[src/rtl/dig_display_ctrl.sv]
// dig_display_ctrl: write-only 32-bit display register scanned across eight active-low 7-seg digits.
// Define DIG_BLANK_LEADING_ZERO_EN to blank digits above the most significant nonzero nibble.
module dig_display_ctrl #(
    parameter logic [31:0] DIG_ADDR = 32'hFFFF_F000,
    parameter int          SCAN_DIV = 50000,
    parameter int          CNT_W    = 16
) (
    input  logic        clk,
    input  logic        rst,
    input  logic [31:0] addr,
    input  logic [3:0]  we,
    input  logic [31:0] wdata,
    output logic [7:0]  dig_en,
    output logic [7:0]  seg
);
    localparam logic [7:0] HEX7 [16] = '{
        8'h03, 8'h9F, 8'h25, 8'h0D, 8'h99, 8'h49, 8'h41, 8'h1F,
        8'h01, 8'h09, 8'h11, 8'hC1, 8'h63, 8'h85, 8'h61, 8'h71
    };
    logic [31:0]      disp_q, disp_d;
    logic [CNT_W-1:0] cnt_q, cnt_d;
    logic [2:0]       idx_q, idx_d;
    logic [7:0]       dig_en_q, dig_en_d, seg_q, seg_d;
    logic             wrap, blank;
    always_comb begin
        disp_d = disp_q;
        for (int k = 0; k < 4; k++)
            if (addr == DIG_ADDR && we[k]) disp_d[8*k +: 8] = wdata[8*k +: 8];
    end
    assign wrap  = cnt_q == CNT_W'(SCAN_DIV - 1);
    assign cnt_d = wrap ? '0 : cnt_q + 1'b1;
    assign idx_d = idx_q + 3'(wrap);
`ifdef DIG_BLANK_LEADING_ZERO_EN
    logic [2:0] msd;
    always_comb begin
        msd = '0;
        for (int i = 1; i < 8; i++)
            if (disp_q[4*i +: 4] != 4'h0) msd = 3'(i);
    end
    assign blank = idx_q > msd;
`else
    assign blank = 1'b0;
`endif
    // Outputs are built from the current idx/disp, giving one cycle of latency to the pins.
    assign dig_en_d = ~(8'b1 << idx_q);
    assign seg_d    = blank ? 8'hFF : HEX7[disp_q[4*idx_q +: 4]];
    always_ff @(posedge clk) begin
        if (rst) begin
            disp_q   <= '0;
            cnt_q    <= '0;
            idx_q    <= '0;
            dig_en_q <= 8'hFF;
            seg_q    <= 8'hFF;
        end else begin
            disp_q   <= disp_d;
            cnt_q    <= cnt_d;
            idx_q    <= idx_d;
            dig_en_q <= dig_en_d;
            seg_q    <= seg_d;
        end
    end
    assign dig_en = dig_en_q;
    assign seg    = seg_q;
endmodule

[config.mk]
export PLATFORM = asap7
export DESIGN_NAME = dig_display_ctrl
export DESIGN_NICKNAME = d
export VERILOG_FILES = /design/src/rtl/dig_display_ctrl.sv
export SDC_FILE = /design/constraint.sdc
export NUM_CORES = 1
export LEC_CHECK = 0
export BUFFER_PORTS_ARGS = -buffer_cell BUFx2_ASAP7_75t_R
export CELL_PAD_IN_SITES_DETAIL_PLACEMENT = 2
export CELL_PAD_IN_SITES_GLOBAL_PLACEMENT = 2
export CORE_MARGIN = 2.5
export CORE_UTILIZATION = 31
export CORNER = TC
export CTS_CLUSTER_SIZE = 16
export DETAILED_ROUTE_END_ITERATION = 10
export PLACE_DENSITY_LB_ADDON = 0.1
export SLEW_MARGIN = 15
export SYNTH_ARGS = -nofsm -noshare
export SYNTH_HDL_FRONTEND = slang
export SYNTH_SLANG_ARGS = --single-unit
[constraint.sdc]
# times in ps, capacitances in fF
create_clock -name clk -period 350 [get_ports clk]
set_input_delay 0 -clock clk [delete_from_list [all_inputs] [get_ports clk]]
set_output_delay 0 -clock clk [all_outputs]
set_load 10 [all_outputs]
==> metrics.md, run 1 <==
| Metric | Value |
|---|---|
| DR vias/cell | `between 5 and 6` |
| CTS tree | `built` |
| Synthesized Nets | `between 400 and 500` |
| Place WS | `19.7 ps` |
| Detailed-route DRC error count | `0` |
| Worst Tran Pin Value | `approximately 140 ps` |
| Final hold violation count | `0` |
| Internal power | `356 µW` |
| Routed WL | `roughly 1300 µm` |
| Required time of the critical path | `a little over 400 ps` |
| Worst Hold Class | `input pin to register` |
| Sequential share of power | `49.0%` |
| I/O pin count | `86` |
| VDD IR max | `2910 µV` |
| Finished Core Util | `45.1%` |
| #FFs+latches synth | `66` |
| CP endpoint kind | `register` |
| WL M3 | `616 µm` |
| Crit. path cell count | `7` |
| Cells on Worst Hold Path | `3` |
| Seq/Total Area, Yosys | `43.9%` |
| CTS Buf Count | `9` |
| RSZ-0062 raised after global routing | `no` |
| Die X-Extent | `16.9 µm` |
| Largest stage delay, worst path | `about 62 ps` |
| Maximum clock rate | `between 3000 and 4000 MHz` |
| Row count | `43` |
| ANT cells | `0` |
| Cell count of the worst reg-to-reg path | `7` |
| HPWL Detailed | `898 µm` |
| Core area | `between 100 and 150 µm²` |
| Comb pwr share | `9.3%` |
| Routed length on M2 | `approximately 440 µm` |
| Final worst-path cycle share | `93.5%` |
| Final setup violation count | `0` |
| Outcome | `finished, final reports clean` |
| Worst path bufs/invs | `0` |
| CP Launch Type | `register` |
| GPL Wtd Cong | `0.526` |
| Syn Area/Cell | `0.132 µm²` |
| Slew Limit Fails | `0` |
| Clock latency on the worst-skew pair | `approximately 64 ps` |
| Highest Signal Layer | `M5` |
| Worst-path maximum fanout | `4` |
| Yosys cell types | `28` |
| Critical path class | `register to register` |
| Clock Skew | `5.13 ps` |
| Setup Buffers After CTS | `0` |
| Relative slew slack | `57.3%` |
| Starting Density | `31.9%` |
| H-tree depth | `3` |
| Mapped Cells | `between 300 and 400` |
| Mapped cell area | `43.8 µm²` |
| Nets@finish | `593` |
| Total global routing overflow | `0` |
| Vias in the first global route | `between 3000 and 4000` |
| Proportion of layout cells with a drive suffix above 1 | `53.6%` |
| Worst path most repeated cell | `OR5x1` |
| Final worst slack | `around 23 ps` |
| WP data arrival | `379 ps` |
| Die area | `between 200 and 300 µm²` |
| DRT Pass-1 Iters | `4` |
| CTS Buffer Depth | `2` |
| Fin crit period | `~330 ps` |
| Worst-path cell chain | `OR5x1, OR5x1, OR4x1, OR2x2, OR3x1, NAND2x1, AND3x1` |
| Average wire per standard cell | `2.09 µm` |
| Synthesis Warnings | `1` |
| Max_cap viols | `0` |
| PostCTS Resize Cnt | `0` |
| Pwr dens | `7390 nW/µm²` |
| M4 wire length | `144 µm` |
| Setup TNS | `0 ps` |
| Critical-path cell with the highest stage delay | `DFFHQNx1` |
| First-pass GRT wire length | `1990 µm` |
| Die Y | `16.9 µm` |
| Antenna-violating nets left | `0` |
| Drt initial violations | `88` |
| Net Switching | `between 100 and 150 µW` |
| Root buffer cell | `BUFx4` |
| Sink Count | `66` |
| P&R area growth vs syn | `41.1%` |
| Static leakage | `0.0613 µW` |
| # hold bufs at CTS | `98` |
| Total power | `457 µW` |
| Clk pwr share | `41.7%` |
| Clock transition at path regs | `23 ps` |
| Top cell family by delay on the critical path | `simple AND/OR/NAND/NOR gates` |
| All-Layer GR Usage | `5.52%` |
| Net Sw Frac | `22.1%` |
| Via count | `3645` |
| # port buffers | `84` |
| Largest net degree at the start of global routing | `40` |
## state kept, by name (all words and copies together) (netlist names)
register  count
seg           7
dig_en        8
disp_q       32
idx_q         3
cnt_q        16
## through the flow
step           hold slack, ps  instance area (µm²)  instances
3_5_place_dp             36.0                 52.6        499
2_1_floorplan            9.58                 43.8        331
3_3_place_gp             35.8                 52.6        499
4_1_cts                 0.229                 61.8        613
6_report                 15.5                 61.9        614
5_1_grt                  13.5                 61.9        614
## worst reg2reg max path, stage delays in order, from the launching register on
cell	delay (ps)
DFFHQNx1	62
OR5x1	54
OR5x1	48
OR4x1	43
OR2x2	31
OR3x1	38
NAND2x1	14
AND3x1	25
## path summary, 6_finish.rpt
check	start	endpoint	slack, ps
worst min-delay path	we[0]	disp_q[4]$_SDFFE_PP0P_	15
worst max-delay path	cnt_q[4]$_SDFF_PP0_	cnt_q[15]$_SDFF_PP0_	23
worst min register to register	cnt_q[2]$_SDFF_PP0_	cnt_q[2]$_SDFF_PP0_	69
worst max register to register	cnt_q[4]$_SDFF_PP0_	cnt_q[15]$_SDFF_PP0_	23
## cells by family after synthesis
| group | count (synthesis) | synth area share [%] |
|---|---|---|
| adder cells (fa/ha/maj) | 1 | 0.299 |
| XOR/XNOR | 4 | 1.46 |
| AND/OR/NAND/NOR | 146 | 30.2 |
| buffers and inverters | 44 | 5.59 |
| AO/OA/AOI/OAI | 69 | 18.5 |
| other | 1 | 0.0998 |
| flip-flops | 66 | 43.9 |
## synth_stat cells
| master | count | share of area [%] |
|---|---|---|
| NOR2x1 | 8 | 1.6 |
| XNOR2x2 | 1 | 0.37 |
| NAND2x1 | 55 | 11 |
| AND4x1 | 12 | 2.8 |
| MAJx2 | 1 | 0.30 |
| AND5x1 | 2 | 0.53 |
| XOR2x2 | 3 | 1.1 |
| AOI211x1 | 2 | 0.80 |
| AO21x1 | 16 | 3.2 |
| AO221x1 | 6 | 2.0 |
| AO22x1 | 2 | 0.60 |
| DFFHQNx1 | 66 | 44 |
| INVx1 | 26 | 2.6 |
| OAI22x1 | 1 | 0.33 |
| OA211x2 | 33 | 8.8 |
| AND3x1 | 18 | 3.6 |
| AOI22x1 | 2 | 0.67 |
| OR5x1 | 3 | 0.80 |
| OAI21x1 | 3 | 0.80 |
| OR2x2 | 9 | 1.8 |
| OR4x1 | 9 | 2.1 |
| AOI21x1 | 2 | 0.53 |
| OR3x1 | 10 | 2.0 |
| OA22x2 | 1 | 0.33 |
| BUFx2 | 18 | 3.0 |
| AND2x2 | 20 | 4.0 |
| TIEHIx1 | 1 | 0.10 |
| AOI221x1 | 1 | 0.47 |
## layout by cell type (no fill, tap or decap), types with 2 or more instances in the layout
cell type,Yosys,final
BUFx2,18,184
NAND2x1,55,55
BUFx3,0,16
AND3x1,18,18
AOI211x1,2,2
AO21x1,16,16
OR3x1,10,10
AND2x2,20,20
AOI21x1,2,2
OR5x1,3,3
AND4x1,12,12
OA211x2,33,33
INVx1,26,26
NOR2x1,8,8
OAI21x1,3,3
AO22x1,2,2
OR2x2,9,9
INVx3,0,2
AND5x1,2,2
XOR2x2,3,3
BUFx10,0,2
DFFHQNx1,66,66
OR4x1,9,9
AO221x1,6,6
AOI22x1,2,2
BUFx4,0,9
## area by class of cell
class | instances | area (µm²)
clock buffer | 14 | 1.95
clock inverter | 2 | 0.146
fill | 945 | 75.4
inverter | 26 | 1.14
multi-input combinational | 220 | 22.1
sequential | 66 | 19.2
tap | 86 | 2.51
tie | 1 | 0.0437
timing repair buffer | 199 | 14.7
## power groups by stage
stage / combinational (µW) / sequential, µW / clock, µW
finish: 42.6 / 224 / 191
global route: 44.6 / 224 / 201
CTS: 42.1 / 224 / 193
detailed placement: 29.8 / 233 / 0
global placement: 29.4 / 233 / 0
floorplan: 13.0 / 234 / 0
## layer usage
layer / global-route usage, % / up-vias
M3: 11.0 / 146
M4: 3.86 / 60
M7: 0 / -
M1: - / 1544
M6: 0 / 0
M2: 9.49 / 1895
M5: 2.82 / 0
No activity file was read; power rests on OpenSTA's default activity.
==> inputs of run 2 (changes only) <==
- SETUP_SLACK_MARGIN: default -> 30.0
==> metrics.md, run 2 (synthesis results as in run 1) <==
| Metric | Value |
|---|---|
| Outcome | `finished, final reports clean` |
| GPL Wtd Cong | `0.540` |
| Required time of the critical path | `about 400 ps` |
| Clock Skew | `approximately 4.8 ps` |
| I/O pin count | `86` |
| Clock latency on the worst-skew pair | `64 ps` |
| WP data arrival | `362 ps` |
| Die X-Extent | `~17 µm` |
| Routed WL | `1300 µm` |
| Hold_ws | `14.5 ps` |
| H-tree depth | `3` |
| Slew Limit Fails | `0` |
| First-pass GRT wire length | `2050 µm` |
| Die area | `285 µm²` |
| Cells on Worst Hold Path | `4` |
| Fin crit period | `310 ps` |
| Total global routing overflow | `0` |
| Core area | `137 µm²` |
| DRT Pass-1 Iters | `4` |
| Reg with most FFs | `disp_q` |
| Setup crit start | `cnt_q[4]$_SDFF_PP0_` |
| Most frequent cells in the layout | `183 x BUFx2, 66 x DFFHQNx1, 54 x NAND2x1` |
| ANT cells | `0` |
| CTS Buf Count | `9` |
| Nets@finish | `595` |
| Vias in the first global route | `4036` |
| Largest stage delay, worst path | `56 ps` |
| Sink Count | `66` |
| Worst Tran Pin Value | `139 ps` |
| Maximum clock rate | `between 3000 and 4000 MHz` |
| Commonest non-fill, non-tap cell in the layout | `BUFx2` |
| Cell count of the worst reg-to-reg path | `7` |
| Root buffer cell | `BUFx4` |
| Starting Density | `between 30% and 40%` |
| RSZ-0062 raised after global routing | `no` |
| Worst path bufs/invs | `0` |
| P&R area growth vs syn | `41.9%` |
| Worst-path maximum fanout | `3` |
| Placed cell count | `496` |
| Non-filler cells, final | `slightly above 600` |
| Critical-path cell with the highest stage delay | `DFFHQNx1` |
| Fill count | `929` |
| Worst Hold Class | `input pin to register` |
| Critical path class | `register to register` |
| Max reg flops | `32` |
| Largest net degree at the start of global routing | `40` |
| Static leakage | `approximately 0.062 µW` |
| Final worst slack | `40.3 ps` |
| CTS tree | `built` |
| Top cell family by delay on the critical path | `simple AND/OR/NAND/NOR gates` |
| Detailed-route DRC error count | `0` |
| All-Layer GR Usage | `5.73%` |
| Reg2Reg Launch Point | `cnt_q[4]$_SDFF_PP0_` |
| HPWL Detailed | `roughly 900 µm` |
| Crit. path cell count | `7` |
| Proportion of layout cells with a drive suffix above 1 | `54.3%` |
| Place WS | `about 21 ps` |
| Register area | `between 15 and 20 µm²` |
| Setup TNS | `0 ps` |
| Min-delay src | `rst` |
| Area occupied by multi-input gates | `22.2 µm²` |
| Worst-path cell chain | `OR5x1, OR5x1, OR4x1, OR2x2, OR3x1, NAND2x1, AND3x1` |
| Die Y | `about 17 µm` |
| Clock transition at path regs | `23 ps` |
| Antenna-violating nets left | `0` |
| Via count | `3678` |
| CP endpoint kind | `register` |
| Max_cap viols | `0` |
| CTS Buffer Depth | `2` |
| CP Launch Type | `register` |
| Final hold violation count | `0` |
| # port buffers | `84` |
| DR vias/cell | `5.97` |
| VDD IR max | `between 1500 and 2000 µV` |
| Average wire per standard cell | `around 2.1 µm` |
| Row count | `43` |
| Worst path most repeated cell | `OR5x1` |
| Drt initial violations | `43` |
| Final worst-path cycle share | `88.5%` |
| Final setup violation count | `0` |
| Relative slew slack | `56.4%` |
| Pwr dens | `just over 7000 nW/µm²` |
## run 2: final cells by class
cell class                      instances  share of cell area (%)
Tie cell                                1                  0.0703
Clock buffer                           14                    3.07
Clock inverter                          2                   0.234
Multi-Input combinational cell        220                    35.7
Tap cell                               86                    4.03
Timing Repair Buffer                  201                    24.1
Inverter                               26                    1.85
Sequential cell                        66                    30.9
## run 2: worst register-to-register path, stage by stage (launching register included)
cell and delay [ps]:
DFFHQNx1 56, OR5x1 53, OR5x1 44, OR4x1 38, OR2x2 27, OR3x1 36, NAND2x1 18, AND3x1 26
## run 2: routing by layer
layer	GRT usage, %	routed length [µm]
M2	9.94	451
M4	4.08	157
M3	11.3	611
M6	0	0
M7	0	0
M5	2.94	75
## run 2: path summary, 6_finish.rpt
check                         end  slack, ps
min reg2reg   cnt_q[3]$_SDFF_PP0_         69
max          cnt_q[15]$_SDFF_PP0_         40
max reg2reg  cnt_q[15]$_SDFF_PP0_         40
min             seg[1]$_SDFF_PP1_         15
## run 2: repair_timing
item | 4_1_cts | 5_1_grt
hold buffers | 99 | 0
setup buffers | 4 | 1
pin swaps | 3 | 5
hold endpoints to repair | 47 | 0
gates resized for setup | 0 | 3
endpoints found under the setup margin | 1 | 6
## run 2: power by group
part | internal, µW | switching [µW]
sequential | 223 | 0.779
combinational | 24.8 | 18.0
clock | 104 | 82.1
total | 352 | 101
## run 2: metrics by stage
| stage | instance area (µm²) | util, % | power (µW) |
|---|---|---|---|
| final | 62.2 | 45.3 | 453 |
| after global routing | 62.2 | 45.3 | 465 |
| after CTS | 62.0 | 45.1 | 455 |
| after detailed placement | 52.4 | 38.1 | 263 |
| after global placement | 52.4 | 38.1 | 263 |
| after floorplan | 43.8 | - | 247 |
